$ cat src/rtl/multicycle_add_sub_if.sv
// Operand/result handshake bundle for the multicycle adder/subtractor.
// The slave side is the arithmetic block; the master side is the source/sink.
interface multicycle_add_sub_if #(
    parameter int WIDTH = 16
);
    logic             in_valid;
    logic             in_ready;
    logic [WIDTH-1:0] a;
    logic [WIDTH-1:0] b;
    logic             sub;
    logic             out_valid;
    logic             out_ready;
    logic [WIDTH-1:0] s;
    logic             cout;
    logic             ovf;

    modport slave (
        input  in_valid, a, b, sub, out_ready,
        output in_ready, out_valid, s, cout, ovf
    );

    modport master (
        output in_valid, a, b, sub, out_ready,
        input  in_ready, out_valid, s, cout, ovf
    );
endinterface

$ cat src/rtl/multicycle_add_sub.sv
// Chunked ripple adder/subtractor: CHUNK bits per cycle, LSB first, carry held
// between chunks, with valid/ready handshake plus carry-out and overflow flags.
module multicycle_add_sub #(
    parameter int WIDTH = 16,
    parameter int CHUNK = 4
) (
    input  logic                 clk,
    input  logic                 rst_n,
    multicycle_add_sub_if.slave  bus
);
    localparam int NCHUNK = WIDTH / CHUNK;
    localparam int IDXW   = (NCHUNK > 1) ? $clog2(NCHUNK) : 1;
    localparam logic [IDXW-1:0] LAST_IDX = IDXW'(NCHUNK - 1);

    typedef enum logic [1:0] {
        IDLE = 2'd0,
        CALC = 2'd1,
        DONE = 2'd2
    } state_t;

    state_t           state_q, state_d;
    logic [WIDTH-1:0] a_q, a_d;
    logic [WIDTH-1:0] b_q, b_d;
    logic [WIDTH-1:0] s_q, s_d;
    logic             carry_q, carry_d;
    logic             cout_q, cout_d;
    logic             ovf_q, ovf_d;
    logic [IDXW-1:0]  idx_q, idx_d;

    logic [CHUNK-1:0] a_sl_s;
    logic [CHUNK-1:0] b_sl_s;
    logic [CHUNK:0]   sum_s;
    logic             last_s;
    logic             msb_cin_s;
    logic             in_ready_s;
    logic             out_valid_s;

    // State register
    always_ff @(posedge clk or negedge rst_n) begin
        if (!rst_n) begin
            state_q <= IDLE;
        end else begin
            state_q <= state_d;
        end
    end

    // Next-state logic
    always_comb begin
        state_d = state_q;
        case (state_q)
            IDLE: begin
                if (bus.in_valid) state_d = CALC;
                else              state_d = IDLE;
            end
            CALC: begin
                if (last_s) state_d = DONE;
                else        state_d = CALC;
            end
            DONE: begin
                if (bus.out_ready) state_d = IDLE;
                else               state_d = DONE;
            end
            default: state_d = IDLE;
        endcase
    end

    // Handshake outputs decoded from the state register
    always_comb begin
        in_ready_s  = 1'b0;
        out_valid_s = 1'b0;
        case (state_q)
            IDLE:    in_ready_s  = 1'b1;
            CALC:    in_ready_s  = 1'b0;
            DONE:    out_valid_s = 1'b1;
            default: in_ready_s  = 1'b0;
        endcase
    end

    // Current chunk sum; the MSB carry-in is recovered from the slice MSB bits
    always_comb begin
        a_sl_s    = a_q[idx_q*CHUNK +: CHUNK];
        b_sl_s    = b_q[idx_q*CHUNK +: CHUNK];
        sum_s     = {1'b0, a_sl_s} + {1'b0, b_sl_s} + {{CHUNK{1'b0}}, carry_q};
        msb_cin_s = a_sl_s[CHUNK-1] ^ b_sl_s[CHUNK-1] ^ sum_s[CHUNK-1];
        last_s    = (idx_q == LAST_IDX);
    end

    // Datapath next-state: operand capture, chunk accumulate, final flags
    always_comb begin
        a_d     = a_q;
        b_d     = b_q;
        s_d     = s_q;
        carry_d = carry_q;
        cout_d  = cout_q;
        ovf_d   = ovf_q;
        idx_d   = idx_q;
        case (state_q)
            IDLE: begin
                if (bus.in_valid) begin
                    a_d     = bus.a;
                    b_d     = bus.sub ? ~bus.b : bus.b;
                    carry_d = bus.sub;
                    idx_d   = {IDXW{1'b0}};
                end else begin
                    idx_d   = idx_q;
                end
            end
            CALC: begin
                s_d[idx_q*CHUNK +: CHUNK] = sum_s[CHUNK-1:0];
                carry_d = sum_s[CHUNK];
                idx_d   = idx_q + IDXW'(1);
                if (last_s) begin
                    cout_d = sum_s[CHUNK];
                    ovf_d  = msb_cin_s ^ sum_s[CHUNK];
                end else begin
                    cout_d = cout_q;
                end
            end
            DONE:    s_d = s_q;
            default: s_d = s_q;
        endcase
    end

    // Datapath registers
    always_ff @(posedge clk or negedge rst_n) begin
        if (!rst_n) begin
            a_q     <= {WIDTH{1'b0}};
            b_q     <= {WIDTH{1'b0}};
            s_q     <= {WIDTH{1'b0}};
            carry_q <= 1'b0;
            cout_q  <= 1'b0;
            ovf_q   <= 1'b0;
            idx_q   <= {IDXW{1'b0}};
        end else begin
            a_q     <= a_d;
            b_q     <= b_d;
            s_q     <= s_d;
            carry_q <= carry_d;
            cout_q  <= cout_d;
            ovf_q   <= ovf_d;
            idx_q   <= idx_d;
        end
    end

    assign bus.in_ready  = in_ready_s;
    assign bus.out_valid = out_valid_s;
    assign bus.s         = s_q;
    assign bus.cout      = cout_q;
    assign bus.ovf       = ovf_q;
endmodule

$ cat src/flat_wrapper.sv
// flat-port wrapper written by rule: the top's interface ports become plain ports
module multicycle_add_sub_flat 
#(
    parameter int WIDTH = 16,
    parameter int CHUNK = 4
)
  (clk, rst_n, bus_in_valid, bus_a, bus_b, bus_sub, bus_out_ready, bus_in_ready, bus_out_valid, bus_s, bus_cout, bus_ovf);
  multicycle_add_sub_if #(.WIDTH(WIDTH)) bus_i ();
  input  logic clk;
  input  logic rst_n;
  input wire logic [$bits(bus_i.in_valid)-1:0] bus_in_valid;
  input wire logic [$bits(bus_i.a)-1:0] bus_a;
  input wire logic [$bits(bus_i.b)-1:0] bus_b;
  input wire logic [$bits(bus_i.sub)-1:0] bus_sub;
  input wire logic [$bits(bus_i.out_ready)-1:0] bus_out_ready;
  output wire logic [$bits(bus_i.in_ready)-1:0] bus_in_ready;
  output wire logic [$bits(bus_i.out_valid)-1:0] bus_out_valid;
  output wire logic [$bits(bus_i.s)-1:0] bus_s;
  output wire logic [$bits(bus_i.cout)-1:0] bus_cout;
  output wire logic [$bits(bus_i.ovf)-1:0] bus_ovf;
  assign bus_i.in_valid = bus_in_valid;
  assign bus_i.a = bus_a;
  assign bus_i.b = bus_b;
  assign bus_i.sub = bus_sub;
  assign bus_i.out_ready = bus_out_ready;
  assign bus_in_ready = bus_i.in_ready;
  assign bus_out_valid = bus_i.out_valid;
  assign bus_s = bus_i.s;
  assign bus_cout = bus_i.cout;
  assign bus_ovf = bus_i.ovf;
  multicycle_add_sub #(.WIDTH(WIDTH), .CHUNK(CHUNK)) u_core (.clk(clk), .rst_n(rst_n), .bus(bus_i));
endmodule
$ cat config.mk
export PLATFORM = ihp-sg13g2
export DESIGN_NAME = multicycle_add_sub_flat
export DESIGN_NICKNAME = d
export VERILOG_FILES = /design/src/rtl/multicycle_add_sub_if.sv /design/src/rtl/multicycle_add_sub.sv /design/src/flat_wrapper.sv
export SDC_FILE = /design/constraint.sdc
export NUM_CORES = 1
export LEC_CHECK = 0
export BUFFER_PORTS_ARGS = -buffer_cell sg13g2_buf_2
export CORE_ASPECT_RATIO = 0.6
export CORE_UTILIZATION = 60
export DETAILED_ROUTE_END_ITERATION = 12
export PLACE_DENSITY_LB_ADDON = 0.08
export SLEW_MARGIN = 0
export SYNTH_ARGS = -nofsm -noshare
export SYNTH_HDL_FRONTEND = slang
export SYNTH_SLANG_ARGS = --single-unit
$ cat constraint.sdc
create_clock -name clk -period 3.4 [get_ports clk]
set_input_delay 0.68 -clock clk [delete_from_list [all_inputs] [get_ports clk]]
set_output_delay 0.68 -clock clk [all_outputs]
set_load 0.02 [all_outputs]
* Yosys cells after proc, flatten, opt, wreduce, memory -nomap -nowiden
Index checks and enable logic that the tools add are counted.
Cells by class: $add $sub $neg 4, equal/unequal tests 4, shifts and indexed selects 4, muxes and demuxes 12, bitwise operators 4, reduce and logical (&&, ||, !) cells 5
Operators by type and width (number):
- negation 4 -> 34 bit | 1
- variable shift 4 x 34 -> 16 bit (first input constant) | 1
- indexed part select 4 x 34 -> 16 bit | 1
- indexed part select 16 x 5 -> 4 bit | 2
- bitwise mux 16 bit | 1
- 2-to-1 mux 16 bit | 1
- inverter 16 bit | 1
- 2-to-1 mux 2 bit | 3
- case mux 2 bit (3 select lines) | 1
- AND reduction 2 bit | 3
- adder 4 x 4 -> 5 bit | 1
- adder 5 x 1 -> 5 bit | 1
- equality test 2 bit (second input constant) | 2
- 2-to-1 mux 1 bit | 4
- case mux 2 bit (2 select lines) | 1
- bitwise XOR 1 bit | 3
- adder 2 x 1 -> 2 bit (second input constant) | 1
- equality test 2 x 1 -> 1 bit (second input constant) | 1
- logical NOT 2 bit | 1
- != test 2 bit (second input constant) | 1
- case mux 1 bit (2 select lines) | 1
- nonzero test 2 bit | 1
Word-level totals: bits in registers 55, output and inout bits 20, word-level logic and storage cells 41

* Longest topological paths before layout
Gate-level depths: netlist (run 1).
depth in word-level cells 5, depth in mapped cells 8

* Worst setup path after synthesis (run 1)
No wires, ideal clock.
path type input -> register, start point input bus_sub, end point register u_core.b_q[10], arrival time 1.296 ns, required time 3.274 ns, setup slack 1.977 ns, cell stages on the path 4, cell sequence buf_1 -> buf_1 -> xnor2_1 -> o21ai_1
On the way: word-level cells in the longest chain between the ends 1
RTL lines:
- from (decl) | RTL line flat_wrapper.sv:14 | input wire logic [$bits(bus_i.sub)-1:0] bus_sub;
- 2-to-1 mux 16 bit | RTL line multicycle_add_sub.sv:101 | b_d = bus.sub ? ~bus.b : bus.b;
- to (signal assigned) | RTL line multicycle_add_sub.sv:128 | b_q <= {WIDTH{1'b0}};
- to (decl) | RTL line multicycle_add_sub.sv:23 | logic [WIDTH-1:0] b_q, b_d;
No other way between the ends. A chain may end at the register's enable or synchronous reset.

* Worst setup path after layout (run 1)
start point register u_core.idx_q[0], end point register u_core.cout_q (netlist: u_core.bus.cout)
On the way: word-level cells in the longest chain between the ends 3
RTL lines:
- from (decl) | RTL line multicycle_add_sub.sv:28 | logic [IDXW-1:0] idx_q, idx_d;
- from (signal assigned) | RTL line multicycle_add_sub.sv:133 | idx_q <= {IDXW{1'b0}};
- from (signal assigned) | RTL line multicycle_add_sub.sv:141 | idx_q <= idx_d;
- indexed part select 16 x 5 -> 4 bit (on tied branches) | RTL line multicycle_add_sub.sv:81, multicycle_add_sub.sv:82
- adder 4 x 4 -> 5 bit | RTL line multicycle_add_sub.sv:83 | sum_s = {1'b0, a_sl_s} + {1'b0, b_sl_s} + {{CHUNK{1'b0}}, carry_q};
- adder 5 x 1 -> 5 bit | RTL line multicycle_add_sub.sv:83
- to (signal assigned) | RTL line multicycle_add_sub.sv:139 | cout_q <= cout_d;
- to (decl) | RTL line multicycle_add_sub.sv:26 | logic cout_q, cout_d;
Parallel ways exist; a longest one is shown, timed or not.

==> run_results.csv, run 1 <==
group,metric,value,unit
outcome,status,"finished clean",
clock_network,cts_buffer_depth,2,
die,rows,18,
synth,yosys_register_bits,55,
worst_setup_path,worstPathMaxFanout,8,
clock_network,clock-sinks,55,
finish,finalNetCount,350,
finish,layout_commonest_cell,"buf_2",
synth,synthSimpleGateAreaFrac,12.1,%
route,drt_pass1_iterations,4,
route,vias_per_cell,6.05,
route,ant_nets,0,
route,route.detailed.drc,0,
power,peakVddDrop,12.4,mV
finish,layout-drive-gt1-share,22.8,%
finish,fin_util,70.5,%
clock_network,insertion_delay,230,ps
synth,syn_avg_cell_area,21.2,um2
synth,synth_comb_area_leader,"multiplexers",
die,die_y,106,um
power,combPwrFrac,40.5,%
worst_hold_path,hp-class,"reg -> reg",
die,dieArea,16200,um2
die,ioPinCount,57,
clock_network,root_buffer,"buf_4",
sta,tns,0,ps
clock_network,cts_buffers,9,
sta,period_minus_slack,1650,ps
route,metal2_length,3760,um
synth,synth.cell_area,5030,um2
power,p_int,0.00197,W
placement,placed_cells,302,
sta,rsz0062_at_grt,"no",
sta,fin_crit_sh,48.6,%
clock_network,cts_max_level,3,
worst_setup_path,endpoint_kind,"flop",
power,p_per_area,504,nW/um2
placement,numPortBuffers,56,
synth,synthMuxAreaShare,16.5,%
worst_setup_path,cp.required,3520,ps
run,maxCapViolations,0,
worst_setup_path,cp_data_arrival_time,1770,ps
synth,ys_seq_area_share,53.5,%
synth,synth-xor-area-share,6.92,%
synth,synth_cells,237,
sta,setup_viol,0,
route,drt_iter0_markers,55,
grt,grt_max_degree,9,
sta,clock.fmax,605,MHz
placement,place_congestion,0.526,
grt,grt_pass1_vias,2079,
worst_setup_path,start_kind,"flop",
clock_network,postCtsSetupRepairBufs,0,
sta,worst_slew_pin_slew,312,ps
finish,antenna_cells,0,
route,metal3_length,4580,um
finish,layout_common_cells,"buf_2 (56), dfrbpq_1 (55), mux2_1 (29), nand2_1 (24), buf_1 (24)",
die,tapCellCount,0,
route,wl_per_cell,26.9,um
clock_network,cts_tree,"done",
synth,ys_types,29,
power,p_switching,0.000867,W
power,pwr-share-seq,51.4,%
placement,hpwlAfterDp,6820,um
finish,area_delta_synth_final,12.0,%
grt,antenna_found_initial,0,
sta,timing.final.ws_setup,1750,ps
sta,fanout_violations,0,
route,num_vias,1889,
route,wl_metal4,57,um
grt,grt_util_all_layers,7.36,%
clock_network,clk_pin_slew_worst_paths,50,ps
clock_network,hold_buffers,0,
power,swShare,30.5,%
die,coreArea,8000,um2
power,power_frac_clock,8.0,%
die,initial_utilization,62.9,%
synth,synth-compound-area-share,6.41,%
grt,grt_pass1_wl,13100,um
sta,maxSlewViolCount,0,
clock_network,cts_resized,0,
synth,syn_nets,274,
worst_setup_path,crit_type,"reg -> reg",
route,drt-total-wl,8400,um
die,die_x,153,um
sta,worst_clock_skew,8.70,ps
grt,grt_overflow,0,
sta,slew_headroom,87.6,%
placement,pre_cts_slack,1790,ps
power,power.leakage,181,nW
synth,synth-warning-count,1,
finish,final_cells,312,
sta,finalHoldViolCount,0,
final timing paths:
path,from,endpoint,slack (ps),cells past startpoint
worst max-delay path,u_core.idx_q[0],u_core.bus.cout,1750,7
worst min-delay path,u_core.b_q[7],u_core.b_q[7],290,2
worst max register to register,u_core.idx_q[0],u_core.bus.cout,1750,7
worst min register to register,u_core.b_q[7],u_core.b_q[7],290,2
max in group asynchronous,rst_n,u_core.bus.s[12],2090,4
min in group asynchronous,rst_n,u_core.bus.s[15],670,1
worst max-delay path, stage by stage (launching register included):
cell      delay [ps]
dfrbpq_1         380
mux4_1           360
and2_2           130
or2_1            130
a21oi_2          120
buf_1            190
nor3_1            80
or3_1            150
power groups by stage:
stage | clock, W | combinational, W | sequential [W]
floorplan | 0 | 0.000938 | 0.00147
global placement | 0 | 0.00113 | 0.00148
detailed placement | 0 | 0.00114 | 0.00148
CTS | 0.000232 | 0.00115 | 0.00147
global route | 0.000255 | 0.00126 | 0.00149
finish | 0.000228 | 0.00115 | 0.00146
layout make-up:
type / count / area (um2)
clock buffer: 9 / 131
clock inverter: 1 / 5.44
fill: 370 / 2360
inverter: 3 / 16.3
multi-input combinational: 164 / 2110
sequential: 55 / 2690
timing repair buffer: 80 / 682
sequential cells by signal, indices dropped and copies added (netlist names):
signal / cells
u_core.idx_q: 2
u_core.bus.s: 16
u_core.b_q: 16
u_core.carry_q: 1
u_core.bus.ovf: 1
u_core.state_q: 2
u_core.a_q: 16
u_core.bus.cout: 1
cell families (layout without fill, tap and decap cells):
family,after synthesis,in the layout
AND/OR/NAND/NOR,70,70
flip-flops,55,55
multiplexers,37,37
AO/OA/AOI/OAI,33,33
XOR/XNOR,24,24
buffers and inverters,18,93
Yosys cell counts (all sizes together):
master | instances | area share [%]
a21oi | 5 | 1.1
nor3 | 5 | 1.2
or4 | 4 | 1.2
nand2 | 25 | 3.7
nand3 | 6 | 1.1
or3 | 1 | 0.25
and2 | 3 | 0.58
nand2b | 6 | 1.1
xor2 | 2 | 0.58
xnor2 | 22 | 6.3
nor2 | 14 | 2.0
a22oi | 3 | 0.65
a21o | 2 | 0.50
nor2b | 2 | 0.36
inv | 3 | 0.32
mux4 | 8 | 6.1
mux2 | 29 | 10
dfrbpq | 55 | 54
buf | 15 | 4.2
or2 | 4 | 0.72
o21ai | 23 | 4.1
per-layer routing:
layer	GRT usage (%)	vias up	part of all wire [%]
Metal1	-	1025	-
Metal2	15.3	854	45
Metal3	14.2	10	54
Metal4	0	0	0.68
Metal5	0	-	0
per-stage QoR:
stage	hold slack (ps)	instance area (um2)	power, W
floorplan	262	5030	0.00241
global placement	274	5500	0.00260
detailed placement	281	5500	0.00262
CTS	295	5640	0.00285
global route	316	5640	0.00301
finish	293	5640	0.00284
Note: power is estimated with default switching activity, not from simulation.
==> inputs of run 2 (changes only) <==
--- a/config.mk
+++ b/config.mk
@@ -5,9 +5,10 @@
 export SDC_FILE = /design/constraint.sdc
 export NUM_CORES = 1
 export LEC_CHECK = 0
+export ABC_AREA = 1
 export BUFFER_PORTS_ARGS = -buffer_cell sg13g2_buf_2
 export CORE_ASPECT_RATIO = 0.6
-export CORE_UTILIZATION = 60
+export CORE_UTILIZATION = 55
 export DETAILED_ROUTE_END_ITERATION = 12
 export PLACE_DENSITY_LB_ADDON = 0.08
 export SLEW_MARGIN = 0
==> constraint.sdc (replaced) <==
create_clock -name clk -period 1.57 [get_ports clk]
set_input_delay 0.314 -clock clk [delete_from_list [all_inputs] [get_ports clk]]
set_output_delay 0.314 -clock clk [all_outputs]
set_load 0.02 [all_outputs]
==> run_results.csv, run 2 <==
group,metric,value,unit
synth,yosys_register_bits,55,
clock_network,root_buffer,"buf_4",
sta,maxSlewViolCount,0,
grt,antenna_found_initial,0,
finish,antenna_cells,0,
worst_setup_path,cp.required,1680,ps
synth,yosys-top-cells-area,"dfrbpq_1 (54%), nand2_1 (7.9%), mux2_1 (5.9%), xnor2_1 (5.3%), o21ai_1 (4.9%)",
finish,layout_common_cells,"buf_2 (63), nand2_1 (54), dfrbpq_1 (54), buf_1 (28), o21ai_1 (27)",
finish,fill_cells,455,
finish,finalNetCount,414,
worst_setup_path,worstPathMaxFanout,7,
route,drt_pass1_iterations,4,
grt,grt_util_all_layers,6.99,%
synth,synth-warning-count,1,
clock_network,clk_pin_slew_worst_paths,50,ps
grt,grt_overflow,0,
die,tapCellCount,0,
power,power_frac_clock,8.2,%
power,combPwrFrac,40.0,%
sta,tns,0,ps
worst_setup_path,reg2reg_depth,14,
worst_setup_path,cp_data_arrival_time,1520,ps
sta,worst_clock_skew,4.86,ps
finish,multi_input_area,2040,um2
route,route.detailed.drc,0,
route,wl_per_cell,22.9,um
synth,syn_avg_cell_area,17.4,um2
synth,ys_types,23,
route,metal2_length,4320,um
clock_network,insertion_delay,230,ps
worst_setup_path,cp_common_cell,"nor2b_2",
synth,syn_nets,321,
synth,ys_seq_area_share,54.4,%
placement,place_congestion,0.490,
finish,area_delta_synth_final,16.4,%
sta,fanout_violations,0,
clock_network,hold_buffers,0,
grt,grt_pass1_vias,2253,
sta,worst_slew_pin_slew,316,ps
die,rows,19,
worst_hold_path,hp-class,"in -> reg",
route,drt-total-wl,8600,um
die,initial_utilization,56.6,%
sta,setup_viol,0,
route,drt_iter0_markers,149,
worst_setup_path,endpoint_kind,"flop",
finish,regArea,2700,um2
power,peakVddDrop,12.3,mV
clock_network,clock-sinks,55,
power,swShare,31.2,%
sta,clock.fmax,711,MHz
route,num_vias,2110,
power,p_switching,0.00186,W
die,die_x,158,um
synth,synth_top_cell_by_area,"dfrbpq_1",
route,vias_per_cell,5.61,
worst_setup_path,start_kind,"flop",
power,p_int,0.00411,W
worst_setup_path,r2r-end,"u_core.bus.s[7]",
clock_network,cts_max_level,3,
die,ioPinCount,57,
route,ant_nets,0,
worst_setup_path,crit_type,"reg -> reg",
worst_hold_path,hp-start,"bus_a[13]",
die,die_y,109,um
placement,numPortBuffers,56,
power,power.leakage,218,nW
sta,rsz0062_at_grt,"no",
finish,layout_commonest_cell,"buf_2",
synth,yosysMostFrequentCell,"dfrbpq_1",
placement,hpwlAfterDp,7020,um
die,dieArea,17100,um2
route,wl_metal4,61,um
worst_setup_path,cpPeakStageDelay,230,ps
worst_setup_path,rr_startpoint,"u_core.idx_q[1]",
power,p_per_area,1040,nW/um2
power,pwr-share-seq,51.8,%
grt,grt_pass1_wl,13700,um
run,maxCapViolations,0,
sta,slew_headroom,87.4,%
worst_hold_path,hold-path-endpoint,"u_core.a_q[13]",
synth,synth.cell_area,4960,um2
outcome,status,"finished clean",
worst_hold_path,min_path_cells,3,
synth,ys.flop_type,"dfrbpq_1",
synth,synth_cells,284,
sta,period_minus_slack,1410,ps
sta,fin_crit_sh,89.6,%
sta,finalHoldViolCount,0,
finish,layout-drive-gt1-share,26.6,%
clock_network,cts_tree,"done",
worst_setup_path,crit_chain,"buf_2 -> nand2_1 -> nor2b_1 -> nor2_1 -> nand2_2 -> nand2_2 -> nand2_2 -> nor2b_2 -> nor2b_2 -> nor2b_2 -> nor2_2 -> nor2b_2 -> nor3_1 -> nor2b_1",
clock_network,cts_buffer_depth,2,
finish,fin_util,65.9,%
clock_network,cts_buffers,9,
worst_setup_path,reg2reg_slack,160,ps
synth,synthTopCellsByCount,"dfrbpq_1 (55), nand2_1 (54), o21ai_1 (27)",
synth,synth_top_area_share,54.4,%
grt,grt_max_degree,9,
worst_setup_path,cp_slowest_cell,"dfrbpq_1",
route,metal3_length,4230,um
die,coreArea,8760,um2
## run 2: changes by cell type after synthesis, sizes merged, moves of 4 or more
cell   delta
a22oi     +5
buf       -5
inv      +13
mux2     -13
mux4      -8
nand2    +41
nand3     +6
nor2      +6
nor2b    +12
o21ai     +4
or2       -4
or4       -4
xnor2     -4
## run 2: critical path, delay by kind of cell (launching register included)
kind / cells / cell delay, ps
simple gates: 13 / 920
flops: 1 / 230
buf+inv: 1 / 150
## run 2: worst max path at each step
stage,to,from,cells after the start
after global placement,u_core.bus.s[6],u_core.idx_q[1],9
final,u_core.bus.s[7],u_core.idx_q[1],14
after floorplan,u_core.bus.s[11],u_core.idx_q[1],15
after global routing,u_core.bus.ovf,u_core.idx_q[1],15
after CTS,u_core.bus.s[10],u_core.idx_q[1],9
after detailed placement,u_core.bus.s[10],u_core.idx_q[1],9
## run 2: per-layer routing
layer   global-route usage, %  part of all wire [%]  vias to the layer above
Metal2                   15.3                    50                      938
Metal5                      0                     0                        -
Metal3                   12.8                    49                       18
Metal1                      -                     -                     1154
Metal4                      0                  0.71                        0
## run 2: metrics by stage
step / hold slack (ps) / instance area, um2 / power (W) / instances / setup WS [ps]
3_5_place_dp: 285 / 5580 / 0.00543 / 363 / 77.3
3_3_place_gp: 278 / 5580 / 0.00538 / 363 / 104
6_report: 259 / 5770 / 0.00597 / 376 / 164
5_1_grt: 234 / 5770 / 0.00635 / 376 / 30.9
2_1_floorplan: 266 / 4960 / 0.00478 / 284 / 327
4_1_cts: 249 / 5720 / 0.00591 / 373 / 54.2
## run 2: power groups by stage
| stage | Combinational (W) | Clock, W | Sequential, W |
|---|---|---|---|
| CTS | 0.00231 | 0.000501 | 0.00310 |
| detailed placement | 0.00230 | 0 | 0.00313 |
| global placement | 0.00226 | 0 | 0.00312 |
| finish | 0.00239 | 0.000491 | 0.00309 |
| global route | 0.00264 | 0.000546 | 0.00317 |
| floorplan | 0.00162 | 0 | 0.00316 |
## run 2: final cells by class
cell class | instances | share of cell area (%)
Clock inverter | 1 | 0.0944
Multi-Input combinational cell | 203 | 35.4
Sequential cell | 55 | 46.8
Clock buffer | 9 | 2.27
Timing Repair Buffer | 92 | 13.8
Inverter | 16 | 1.60
## run 2: logic make-up (layout without fill, tap and decap cells)
group / after synthesis / after routing / share of synthesized area [%]
buffers and inverters: 26 / 118 / 4.39
and+or+nand+nor: 124 / 124 / 21.2
xor gates and xnor gates: 20 / 20 / 5.86
muxes: 16 / 16 / 5.86
AOI/OAI and AO/OA: 43 / 43 / 8.27
DFF: 55 / 55 / 54.4
## run 2: repair_timing
action,CTS,global route
setup buffers,0,3
setup endpoints to repair,0,11
endpoints found under the hold margin,0,0
resized for setup,0,3
